<file path="config.mk">
export PLATFORM = ihp-sg13g2
export DESIGN_NAME = fifo_sync_param
export DESIGN_NICKNAME = d
export VERILOG_FILES = /design/src/rtl/fifo_sync_param.sv
export SDC_FILE = /design/constraint.sdc
export NUM_CORES = 1
export LEC_CHECK = 0
export BUFFER_PORTS_ARGS = -buffer_cell sg13g2_buf_2
export CELL_PAD_IN_SITES_DETAIL_PLACEMENT = 1
export CELL_PAD_IN_SITES_GLOBAL_PLACEMENT = 1
export CORE_MARGIN = 20
export CORE_UTILIZATION = 46
export CTS_BUF_LIST = sg13g2_buf_2 sg13g2_buf_4 sg13g2_buf_8
export DETAILED_ROUTE_END_ITERATION = 10
export MAX_ROUTING_LAYER = Metal4
export PLACE_DENSITY = 0.86
export REMOVE_ABC_BUFFERS = 1
export SYNTH_ARGS = -nofsm -noshare
export SYNTH_HDL_FRONTEND = slang
export SYNTH_SLANG_ARGS = --single-unit
</file>
<file path="constraint.sdc">
create_clock -name clk -period 0.85 [get_ports clk]
set_input_delay 0.1275 -clock clk [delete_from_list [all_inputs] [get_ports clk]]
set_output_delay 0.1275 -clock clk [all_outputs]
set_load 0.02 [all_outputs]
</file>
<file path="src/rtl/fifo_sync_param.sv">
`default_nettype none
// ============================================================================
// Module      : fifo_sync_param
// Description : Single-clock parameterised FIFO with registered read data,
//               occupancy counter, full/empty and programmable almost-full /
//               almost-empty flags, and an overflow/underflow error flag.
//               Optional macro FIFO_ERR_STICKY_EN makes the error flag sticky
//               until reset; without it, error pulses for one cycle per
//               offending request.
// Revision    : 1.0 - initial release
// ============================================================================
module fifo_sync_param #(
  parameter int DATA_WIDTH = 10,
  parameter int ADDR_WIDTH = 3
) (
  input  logic                  clk,
  input  logic                  reset,
  input  logic                  push,
  input  logic                  pop,
  input  logic [DATA_WIDTH-1:0] data_in,
  input  logic [ADDR_WIDTH:0]   afull_thresh,
  input  logic [ADDR_WIDTH:0]   aempty_thresh,
  output logic [DATA_WIDTH-1:0] data_out,
  output logic                  valid_out,
  output logic                  full_fifo,
  output logic                  empty_fifo,
  output logic                  almost_full_fifo,
  output logic                  almost_empty_fifo,
  output logic                  error,
  output logic [ADDR_WIDTH:0]   cnt
);

  localparam int                DEPTH     = 1 << ADDR_WIDTH;
  localparam logic [ADDR_WIDTH:0] DEPTH_CNT = (ADDR_WIDTH + 1)'(DEPTH);

  // Storage and state
  logic [DATA_WIDTH-1:0] mem_q [DEPTH];
  logic [ADDR_WIDTH-1:0] wr_ptr_q, wr_ptr_d;
  logic [ADDR_WIDTH-1:0] rd_ptr_q, rd_ptr_d;
  logic [ADDR_WIDTH:0]   cnt_q, cnt_d;
  logic [DATA_WIDTH-1:0] data_out_q, data_out_d;
  logic                  valid_out_q, valid_out_d;
  logic                  error_q, error_d;

  // Request qualification
  logic push_ok;
  logic pop_ok;
  logic err_event;

  // Status flags derive from the registered count, so during reset (count
  // forced to zero) they read as an empty FIFO without any extra gating.
  assign full_fifo         = (cnt_q == DEPTH_CNT);
  assign empty_fifo        = (cnt_q == '0);
  assign almost_full_fifo  = (cnt_q >= afull_thresh);
  assign almost_empty_fifo = (cnt_q <= aempty_thresh);

  // A push against a full FIFO is still accepted when a pop frees a slot in
  // the same cycle; a pop against an empty FIFO is always refused, even when
  // a push arrives alongside it.
  assign push_ok   = push & (~full_fifo | pop);
  assign pop_ok    = pop & ~empty_fifo;
  assign err_event = (push & full_fifo & ~pop) | (pop & empty_fifo);

  // Next-state computation for pointers, count, read data and error flag
  always_comb begin
    wr_ptr_d    = wr_ptr_q;
    rd_ptr_d    = rd_ptr_q;
    cnt_d       = cnt_q;
    data_out_d  = data_out_q;
    valid_out_d = 1'b0;
    error_d     = error_q;

    if (push_ok) begin
      wr_ptr_d = wr_ptr_q + ADDR_WIDTH'(1);
    end

    if (pop_ok) begin
      // Reads the word before any same-cycle write lands, which matters
      // when full and both pointers address the same slot.
      data_out_d  = mem_q[rd_ptr_q];
      rd_ptr_d    = rd_ptr_q + ADDR_WIDTH'(1);
      valid_out_d = 1'b1;
    end

    unique case ({push_ok, pop_ok})
      2'b10:   cnt_d = cnt_q + (ADDR_WIDTH + 1)'(1);
      2'b01:   cnt_d = cnt_q - (ADDR_WIDTH + 1)'(1);
      default: cnt_d = cnt_q;
    endcase

`ifdef FIFO_ERR_STICKY_EN
    error_d = error_q | err_event;
`else
    error_d = err_event;
`endif
  end

  // Control and output registers, cleared immediately by the async reset
  always_ff @(posedge clk or negedge reset) begin
    if (!reset) begin
      wr_ptr_q    <= '0;
      rd_ptr_q    <= '0;
      cnt_q       <= '0;
      data_out_q  <= '0;
      valid_out_q <= 1'b0;
      error_q     <= 1'b0;
    end else begin
      wr_ptr_q    <= wr_ptr_d;
      rd_ptr_q    <= rd_ptr_d;
      cnt_q       <= cnt_d;
      data_out_q  <= data_out_d;
      valid_out_q <= valid_out_d;
      error_q     <= error_d;
    end
  end

  // Storage array; contents are never cleared, stale words are unreachable
  // once the pointers and count are reset.
  always_ff @(posedge clk) begin
    if (push_ok) begin
      mem_q[wr_ptr_q] <= data_in;
    end
  end

  assign data_out  = data_out_q;
  assign valid_out = valid_out_q;
  assign error     = error_q;
  assign cnt       = cnt_q;

endmodule
`default_nettype wire

</file>
==> metrics.txt, run 1 <==
WP data arrival=1.28 ns; area share of the largest cell type after synthesis=55.2%; Max Clock Freq=857 MHz; Cell Pwr Density=1830 mW/mm²; n_taps=0; n_diodes=0; H-tree depth=4; CP dominant cell by count=buf_4; CTS tree=built; syn_area_per_cell=21.7 µm²; Synth Register Bits=102; XOR/XNOR Fraction of Synth Area=0.963%; max-fanout violation count=1; area fraction in compound gates after synthesis=7.28%; worst vdd ir=0.0111 V; RSZ-0062 raised after global routing=true; Final Instance Area=0.0120 mm²; Synth area leaders=dfrbpq_1 (55%), mux2_1 (16%), o21ai_1 (5.9%); clock buffer depth=2; crit path time final=1.17 ns; initial antenna violation count=0; via count=3832; HPWL Detailed=13000 µm; worst hold path class=input port to flop; Synth area leader=dfrbpq_1; Initial Util=47.6%; Leakage=475 nW; Ys Warns=1; drt initial violations=199; CP Capture Type=flop; placed inst area=0.0105 mm²; Die ar.=0.0325 mm²; Die Span X=180 µm; clock root cell=buf_8; period utilization=137%; clock skew=0.0102 ns; Max Transition Viols Final=0; TritonCTS buffer count=17; gr usage total=11.8%; row count=36; share of cells above drive strength 1=25.3%; Syn-to-layout area delta=32.3%; slowest CP cell=dfrbpq_2; CTS clk-pin slew, worst paths=0.03 ns; mux cell area share after synthesis=20.7%; first-pass GRT wire length=31100 µm; Routed Antenna Nets=0; post-synth cell types=29; Placer Congestion=0.669; drt first pass iters=4; Top Ports=42; Overflow after GRT=0; Finished Core Util=63.0%; Simple-Gate Fraction of Synth Area=9.97%; slowest stage delay, CP=0.19 ns; worst slew pin tran=0.230 ns; Final WS setup=-0.317 ns; WS Path Type=flop to flop; Max Cap Violations=0; endpoints failing hold=0; nets=643; chip height=180 µm; number of global-route vias before repair=4104; failing checks=max-fanout violations, negative setup slack; Required @ worst endpoint=0.96 ns; Syn Inst Count=417; Seq/Total Area, Yosys=55.2%; largest net degree at the start of global routing=17; combinational family with the most area after synthesis=multiplexers; Post-Syn Area=0.00904 mm²; critical path peak fanout=5; PortBufs=41; status=finished, violations left; Primary FF master, synth=dfrbpq_1; Skew-Pair Late Insertion Delay=0.24 ns; number of remaining DRC errors=0; core region area=0.0190 mm²; crit-path cells=nor2_2 > nand3_1 > buf_4 > buf_4 > nand4_1 > buf_4 > buf_16 > mux2_1; relative slew slack=90.8%; routed wire length=21500 µm; Setup Viol. Count Final=105; Startpoint Class=flop; clock sinks=102; Avg WL per Cell=34.1 µm; Vias/cell=6.09
-- cells by family (layout without fill, tap and decap cells) --
group                     count (synthesis)  count (layout)
muxes                                    92              92
xor gates and xnor gates                  6               6
buffers and inverters                    48             181
AOI/OAI and AO/OA                        70              70
DFF                                     102             102
and+or+nand+nor                          98              98
other                                     1              80
-- report_power, final --
part	total [mW]	internal, mW	switching (mW)
registers	10.8	9.76	1.04
logic	8.29	4.88	3.41
clock network	2.75	1.50	1.26
total	21.8	16.1	5.71
-- metal layers --
metal   global-route usage [%]  vias up  wire length, µm
Metal2                    23.6     1841            12900
Metal4                   0.562        0              710
Metal1                       -     1890                -
Metal5                       -        -                0
Metal3                    11.3      101             7870
-- path summary, 6_finish.rpt --
check	from	end	slack, ns	cells after the start
setup / recovery	cnt[2]	mem_q[2][2]	-0.32	8
hold / removal	data_in[9]	mem_q[0][9]	0.15	2
setup reg to reg	cnt[2]	mem_q[2][2]	-0.32	8
hold reg to reg	data_out[3]	data_out[3]	0.28	2
max in group asynchronous	reset	wr_ptr_q[2]	0.48	2
min in group asynchronous	reset	cnt[2]	0.26	2
-- flip-flops by register name, indices dropped and copies added, names as in the netlist --
signal     flops
error          1
rd_ptr_q       3
mem_q         80
data_out      10
cnt            4
valid_out      1
wr_ptr_q       3
-- critical path: cells and delay by family, from the launching register on --
| family | cells | cell delay [ns] |
|---|---|---|
| buf+inv | 4 | 0.44 |
| mux | 1 | 0.16 |
| flops | 1 | 0.19 |
| simple gates | 3 | 0.26 |
-- cell usage in the layout (no fill, tap or decap), types with 2 or more instances in the layout --
cell      netlist  layout
buf_8           8      53
nor2_2          2       3
nand3_1         4       4
buf_16          0      11
inv_1           6      14
nand4_1         8       8
tiehi           1      80
mux4_1         10      10
inv_2           1       2
nand2b_1       50      49
nand3b_1        2       2
a21oi_1         3       2
buf_2          15      48
nor3_2          0       3
mux2_1         82      82
o21ai_1        59      59
xnor2_1         6       6
dfrbpq_2        0       5
dfrbpq_1      102      97
and2_1          4       3
nor2b_1         6       4
buf_4           4      14
nand2_2         0      13
a221oi_1        2       2
buf_1          14      38
a22oi_1         5       5
nor2b_2         0       2
-- cell type report --
| type | instances | area [µm²] |
|---|---|---|
| clock buffers | 17 | 401 |
| inverters | 7 | 54.4 |
| flip-flops and latches | 102 | 5010 |
| repair buffers | 147 | 2260 |
| multi-input cells | 266 | 3610 |
| clock inverters | 10 | 54.4 |
| tie cells | 80 | 581 |
| fillers | 1115 | 7040 |
-- synthesized netlist by cell type, drive strengths merged, types with 3 or more instances --
master	instances
nor2	4
nand4	8
and2	4
nor3	3
o21ai	59
nand3	4
mux2	82
inv	7
buf	41
a22oi	5
nor2b	6
xnor2	6
dfrbpq	102
nand2b	50
nand2	14
a21oi	3
mux4	10
-- timing repair --
item | CTS | global route
pin swaps | 19 | 15
setup endpoints to repair | 110 | 109
hold buffers | 0 | 0
resized for setup | 64 | 36
setup buffers | 18 | 12
-- stage by stage --
stage               power (mW)  setup TNS [ns]  worst slack (ns)  instances  hold WS (ns)
finish                    21.8          -26.50            -0.317        629         0.154
CTS                       21.0          -20.67            -0.261        621         0.125
floorplan                 14.6          -57.22            -0.690        455         0.208
global placement          17.0          -25.08            -0.358        578         0.271
global route              22.8          -31.58            -0.374        629         0.134
detailed placement        17.4          -28.39            -0.364        578         0.278
Power figures use the tool's default switching activity.
==> run 2, diff against run 1 <==
--- a/config.mk
+++ b/config.mk
@@ -5,16 +5,18 @@
 export SDC_FILE = /design/constraint.sdc
 export NUM_CORES = 1
 export LEC_CHECK = 0
+export ABC_AREA = 1
 export BUFFER_PORTS_ARGS = -buffer_cell sg13g2_buf_2
 export CELL_PAD_IN_SITES_DETAIL_PLACEMENT = 1
 export CELL_PAD_IN_SITES_GLOBAL_PLACEMENT = 1
 export CORE_MARGIN = 20
-export CORE_UTILIZATION = 46
+export CORE_UTILIZATION = 44
 export CTS_BUF_LIST = sg13g2_buf_2 sg13g2_buf_4 sg13g2_buf_8
 export DETAILED_ROUTE_END_ITERATION = 10
 export MAX_ROUTING_LAYER = Metal4
-export PLACE_DENSITY = 0.86
+export PLACE_DENSITY = 0.87
 export REMOVE_ABC_BUFFERS = 1
+export SLEW_MARGIN = 20
 export SYNTH_ARGS = -nofsm -noshare
 export SYNTH_HDL_FRONTEND = slang
 export SYNTH_SLANG_ARGS = --single-unit
==> metrics.txt, run 2 <==
row count=36 (unchanged); Syn-to-layout area delta=46.2%; sw frac=33.2% (+7.0 points); Max Transition Viols Final=0 (unchanged); Routed Antenna Nets=0 (unchanged); Post-synth top cells=dfrbpq_1 (102), o21ai_1 (102), nand2_1 (96); Die ar.=0.0325 mm² (about the same); most frequent cells in the layout=o21ai_1 (102), dfrbpq_1 (96), tiehi (80); worst reg-to-reg path cell count=11 (+3); n_taps=0 (unchanged); TritonCTS buffer count=17 (unchanged); non-filler instance count after layout=778 (+24%); drt initial violations=468 (+140%); clock sinks=102 (unchanged); area share of the largest cell type after synthesis=57.7% (+2.5 points); Final Instance Area=0.0127 mm² (+5.8%); post-synth cell types=23 (-21%); CP endpoint=mem_q[0][5]; H-tree depth=4 (unchanged); gr usage total=15.2% (+3.4 points); Synth Register Bits=102 (unchanged); via count=5362 (+40%); clock share of power=12.9% (+0.3 points); slowest CP cell=dfrbpq_2; Worst Setup SP=cnt[0]; cts hold-fix bufs=0 (unchanged); Reg-to-Reg Start=cnt[0]; Setup Viol. Count Final=106 (+0.95%); crit-path cells=nor3_2 > and2_2 > a21oi_2 > nand2_2 > buf_8 > nor3_2 > buf_8 > buf_16 > buf_16 > nand2_2 > o21ai_1; max-fanout violation count=1 (unchanged); CP Capture Type=flop; Logic pwr share=39.9% (+1.9 points); largest net degree at the start of global routing=17 (unchanged); n_diodes=0 (unchanged); routed wire length=31500 µm (+47%); period utilization=167% (+30 points); Die Span X=180 µm (about the same); Reg2Reg Setup Slack=-0.57 ns (-0.25 ns); Worst R2R End=mem_q[0][5]; Post-Syn Area=0.00866 mm² (-4.3%); share of cells above drive strength 1=32.8% (+7.5 points); worst path bufs/invs=4 (unchanged); WP data arrival=1.50 ns (+0.22 ns); worst vdd ir=0.0174 V (+56%); Primary FF master, synth=dfrbpq_1; register bank with the most flops=mem_q; Finished Core Util=66.6% (+3.6 points); syn_area_per_cell=16.3 µm² (-25%); CTS clk-pin slew, worst paths=0.04 ns (about the same); pre-CTS setup slack=-0.361 ns (+0.00362 ns); Top Ports=42 (unchanged); Int Pwr=15.1 mW (-6.6%); Startpoint Class=flop; chip height=180 µm (about the same); nets=792 (+23%); Metal3 routed wirelength=11300 µm (+44%); CTS tree=built; number of global-route vias before repair=5123 (+25%); max reg flops=80 (unchanged); footprint of the multi-input gates=0.00332 mm² (-8.0%); worst slew pin tran=0.233 ns (+0.00300 ns); Placer Congestion=0.604 (-9.7%); WL Metal2=16900 µm (+31%); clock buffer depth=2 (unchanged); setup TNS=-45.13 ns (-18.63 ns); status=finished, violations left; commonest non-fill, non-tap cell in the layout=o21ai_1; critical path peak fanout=8 (+3); flip-flop and latch area=0.00501 mm² (about the same); number of cells on the critical path=11 (+3); Overflow after GRT=0 (unchanged); WS Path Type=flop to flop; Seq/Total Area, Yosys=57.7% (+2.5 points); total power after layout=22.5 mW (+3.2%); Synth area leaders=dfrbpq_1 (58%), o21ai_1 (11%), nand2_1 (8.0%); drt first pass iters=5 (+1); PortBufs=41 (unchanged); Avg WL per Cell=40.5 µm (+19%); first-pass GRT wire length=40000 µm (+28%); clock skew=0.0149 ns (+0.00468 ns); Fillers=1171 (+5.0%); number of remaining DRC errors=0 (unchanged); initial antenna violation count=0 (unchanged); Vias/cell=6.89 (+13%); failing checks=max-fanout violations, negative setup slack; Initial Util=45.6% (-2.0 points); placed inst area=0.0103 mm² (-2.7%); Max Cap Violations=0 (unchanged); Skew-Pair Late Insertion Delay=0.24 ns (about the same); Synth area leader=dfrbpq_1; Required @ worst endpoint=0.93 ns (-0.03 ns); placed cells=712 (+23%); Sw Pwr=7.48 mW (+31%); Max Clock Freq=703 MHz (-18%); worst-case hold slack=0.0713 ns (-0.0825 ns); Final WS setup=-0.572 ns (-0.255 ns); worst hold path class=input port to flop; slowest stage delay, CP=0.21 ns (+0.02 ns); clock root cell=buf_8; crit path time final=1.42 ns (+0.255 ns); Cell Pwr Density=1780 mW/mm² (-2.4%); sequential share of power=47.3% (-2.1 points); endpoints failing hold=0 (unchanged); Syn Inst Count=532 (+28%); RSZ-0062 raised after global routing=true; Metal4 wire len=3290 µm (+360%); Leakage=416 nW (-12%); core region area=0.0190 mm² (unchanged); delay-heaviest family, CP=simple AND/OR/NAND/NOR gates; Ys Warns=1 (unchanged); HPWL Detailed=15200 µm (+17%); relative slew slack=90.7% (-0.12 points)
[run 2: power groups by stage]
stage	logic (mW)	registers, mW	clock network (mW)
after floorplan	2.73	10.5	0
after global placement	5.23	10.2	0
after detailed placement	5.59	10.4	0
after CTS	6.82	10.4	2.74
after global routing	9.49	10.8	3.04
final	8.99	10.7	2.90
[run 2: cells by family after synthesis]
| group | count (synthesis) | synth area share [%] |
|---|---|---|
| other cells | 1 | 0.0838 |
| xor+xnor | 9 | 1.51 |
| buf+inv | 90 | 7.52 |
| compound gates | 163 | 17.6 |
| simple gates | 167 | 15.6 |
| flops | 102 | 57.7 |
[run 2: area by class of cell]
cell class / instances / area share [%]
clock buffer: 17 / 3.17
clock inverter: 10 / 0.430
inverter: 59 / 2.89
multi-input combinational: 339 / 26.2
sequential: 102 / 39.6
tie: 80 / 4.59
timing repair buffer: 171 / 23.2
[run 2: worst reg2reg max path, stage delays in order, from the launching register on]
cell      delay (ns)
dfrbpq_2        0.21
nor3_2          0.06
and2_2          0.10
a21oi_2         0.11
nand2_2         0.12
buf_8           0.11
nor3_2          0.14
buf_8           0.13
buf_16          0.08
buf_16          0.08
nand2_2         0.06
o21ai_1         0.07
[run 2: routing by layer]
layer / GRT usage (%) / part of all wire, % / up-vias
Metal4: 1.21 / 10 / 0
Metal5: - / 0 / -
Metal2: 30.4 / 54 / 2704
Metal3: 14.2 / 36 / 412
Metal1: - / - / 2246
[run 2: worst min path at each step]
stage	endpoint	from	cells past startpoint
after floorplan	cnt[0]	reset	0
after global placement	mem_q[7][8]	mem_q[7][8]	2
after detailed placement	mem_q[6][2]	mem_q[6][2]	2
after CTS	mem_q[0][9]	data_in[9]	3
after global routing	mem_q[5][9]	data_in[9]	3
final	mem_q[5][9]	data_in[9]	3
[run 2: what timing repair did]
item / 4_1_cts / 5_1_grt
gates resized for setup: 133 / 84
setup endpoints to repair: 107 / 110
setup buffers: 27 / 26
pin swaps: 20 / 27
==> run 3, diff against run 2 <==
--- a/config.mk
+++ b/config.mk
@@ -11,7 +11,7 @@
 export CELL_PAD_IN_SITES_GLOBAL_PLACEMENT = 1
 export CORE_MARGIN = 20
 export CORE_UTILIZATION = 44
-export CTS_BUF_LIST = sg13g2_buf_2 sg13g2_buf_4 sg13g2_buf_8
+export CTS_BUF_LIST = sg13g2_buf_2
 export DETAILED_ROUTE_END_ITERATION = 10
 export MAX_ROUTING_LAYER = Metal4
 export PLACE_DENSITY = 0.87
==> metrics.txt, run 3 (same netlist as run 2, synthesis figures left out) <==
TritonCTS buffer count=17 (unchanged); slowest CP cell=dfrbpq_2; Skew-Pair Late Insertion Delay=0.39 ns (+0.15 ns); Die ar.=0.0325 mm² (unchanged); Final WS setup=-0.577 ns (-0.00516 ns); clock skew=0.0294 ns (+0.0145 ns); clock root cell=buf_2; n_diodes=0 (unchanged); core region area=0.0190 mm² (unchanged); worst vdd ir=0.0629 V (+260%); Avg WL per Cell=38.4 µm (-5.3%); max-fanout violation count=1 (unchanged); Fillers=1203 (+2.7%); Syn-to-layout area delta=42.6%; Top Ports=42 (unchanged); Max Transition Viols Final=0 (unchanged); period utilization=168% (+0.61 points); drt initial violations=550 (+18%); crit path time final=1.43 ns (+0.00516 ns); chip height=180 µm (unchanged); Vias/cell=6.70 (-2.8%); CTS clk-pin slew, worst paths=0.11 ns (+0.07 ns); largest net degree at the start of global routing=17 (unchanged); Routed Antenna Nets=0 (unchanged); row count=36 (unchanged); worst hold path class=input port to flop; endpoints failing hold=0 (unchanged); CP Capture Type=flop; delay-heaviest family, CP=buffers and inverters; Finished Core Util=65.0% (-1.6 points); drt first pass iters=5 (unchanged); relative slew slack=91.9% (+1.2 points); Max Cap Violations=0 (unchanged); failing checks=max-fanout violations, negative setup slack; initial antenna violation count=0 (unchanged); Leakage=423 nW (+1.7%); HPWL Detailed=15200 µm (unchanged); slowest stage delay, CP=0.25 ns (+0.04 ns); Required @ worst endpoint=1.09 ns (+0.16 ns); CTS tree=built; max reg flops=80 (unchanged); worst path bufs/invs=4 (unchanged); WP data arrival=1.67 ns (+0.17 ns); gr usage total=13.4% (-1.7 points); clock buffer depth=2 (unchanged); pre-CTS setup slack=-0.361 ns (unchanged); RSZ-0062 raised after global routing=true; clock sinks=102 (unchanged); Startpoint Class=flop; Die Span X=180 µm (unchanged); via count=5264 (-1.8%); WS Path Type=flop to flop; commonest non-fill, non-tap cell in the layout=o21ai_1; critical path peak fanout=8 (unchanged); PortBufs=41 (unchanged); register bank with the most flops=mem_q; crit-path cells=buf_8 > nor3_2 > and2_2 > a21oi_2 > nand2_2 > buf_1 > nor3_2 > buf_2 > buf_8 > nor2_1 > a21oi_1; Initial Util=45.6% (unchanged); number of global-route vias before repair=4863 (-5.1%); n_taps=0 (unchanged); first-pass GRT wire length=35800 µm (-10%); Max Clock Freq=701 MHz (-0.36%); Metal4 wire len=3340 µm (+1.5%); worst slew pin tran=0.202 ns (-0.0310 ns); nets=800 (+1.0%); Overflow after GRT=0 (unchanged); H-tree depth=4 (unchanged); share of cells above drive strength 1=29.0% (-3.8 points); status=finished, violations left; routed wire length=30200 µm (-4.3%); Placer Congestion=0.604 (unchanged); Cell Pwr Density=1700 mW/mm² (-4.7%); WL Metal2=16100 µm (-4.7%); number of remaining DRC errors=0 (unchanged); Metal3 routed wirelength=10700 µm (-5.3%); Setup Viol. Count Final=110 (+3.8%); setup TNS=-46.55 ns (-1.43 ns); most frequent cells in the layout=o21ai_1 (102), dfrbpq_1 (87), tiehi (80)
[run 3: worst paths after layout]
kind                        startpoint          end  slack, ns  cells past startpoint
max                             cnt[2]  mem_q[4][2]      -0.58                     11
min                         data_in[1]  mem_q[1][1]       0.07                      3
max reg2reg                     cnt[2]  mem_q[4][2]      -0.58                     11
min reg2reg                mem_q[6][2]  mem_q[6][2]       0.31                      2
max in group asynchronous        reset  data_out[4]       0.26                      3
min in group asynchronous        reset  data_out[9]       0.39                      2
[run 3: final cells by class]
| cell class | instances | area, µm² | share of cell area [%] |
|---|---|---|---|
| Tie cell | 80 | 581 | 4.70 |
| Clock inverter | 10 | 54.4 | 0.441 |
| Sequential cell | 102 | 5020 | 40.7 |
| Multi-Input combinational cell | 339 | 3200 | 25.9 |
| Clock buffer | 17 | 154 | 1.25 |
| Inverter | 59 | 348 | 2.82 |
| Timing Repair Buffer | 179 | 2990 | 24.2 |
[run 3: metrics by stage]
stage,power (mW),cells,hold WS (ns),area [µm²]
finish,21.0,786,0.0689,12300
global route,21.7,786,0.0330,12300
CTS,18.5,768,0.0108,11500
detailed placement,16.0,712,0.285,10300
global placement,15.5,712,0.278,10300
floorplan,13.2,580,0.225,8910
[run 3: timing repair]
item / in CTS / in global routing
pin swaps: 20 / 23
setup buffers: 22 / 25
setup endpoints to repair: 110 / 122
gates resized for setup: 102 / 93
hold buffers: 10 / 1
hold endpoints to repair: 19 / 6
[run 3: routing by layer]
layer / part of all wire, % / vias up / track usage [%]
Metal4: 11 / 0 / 0.727
Metal2: 53 / 2641 / 27.1
Metal5: 0 / - / -
Metal3: 36 / 363 / 12.7
Metal1: - / 2260 / -
[run 3: power by group]
group / internal, mW / switching (mW)
Sequential: 9.48 / 1.07
Combinational: 4.05 / 4.71
Clock: 0.431 / 1.23
[run 3: worst reg2reg max path, stage delays in order, from the launching register on]
cell and delay (ns):
dfrbpq_2 0.25, buf_8 0.09, nor3_2 0.04, and2_2 0.10, a21oi_2 0.12, nand2_2 0.12
buf_1 0.10, nor3_2 0.13, buf_2 0.13, buf_8 0.10, nor2_1 0.05, a21oi_1 0.08
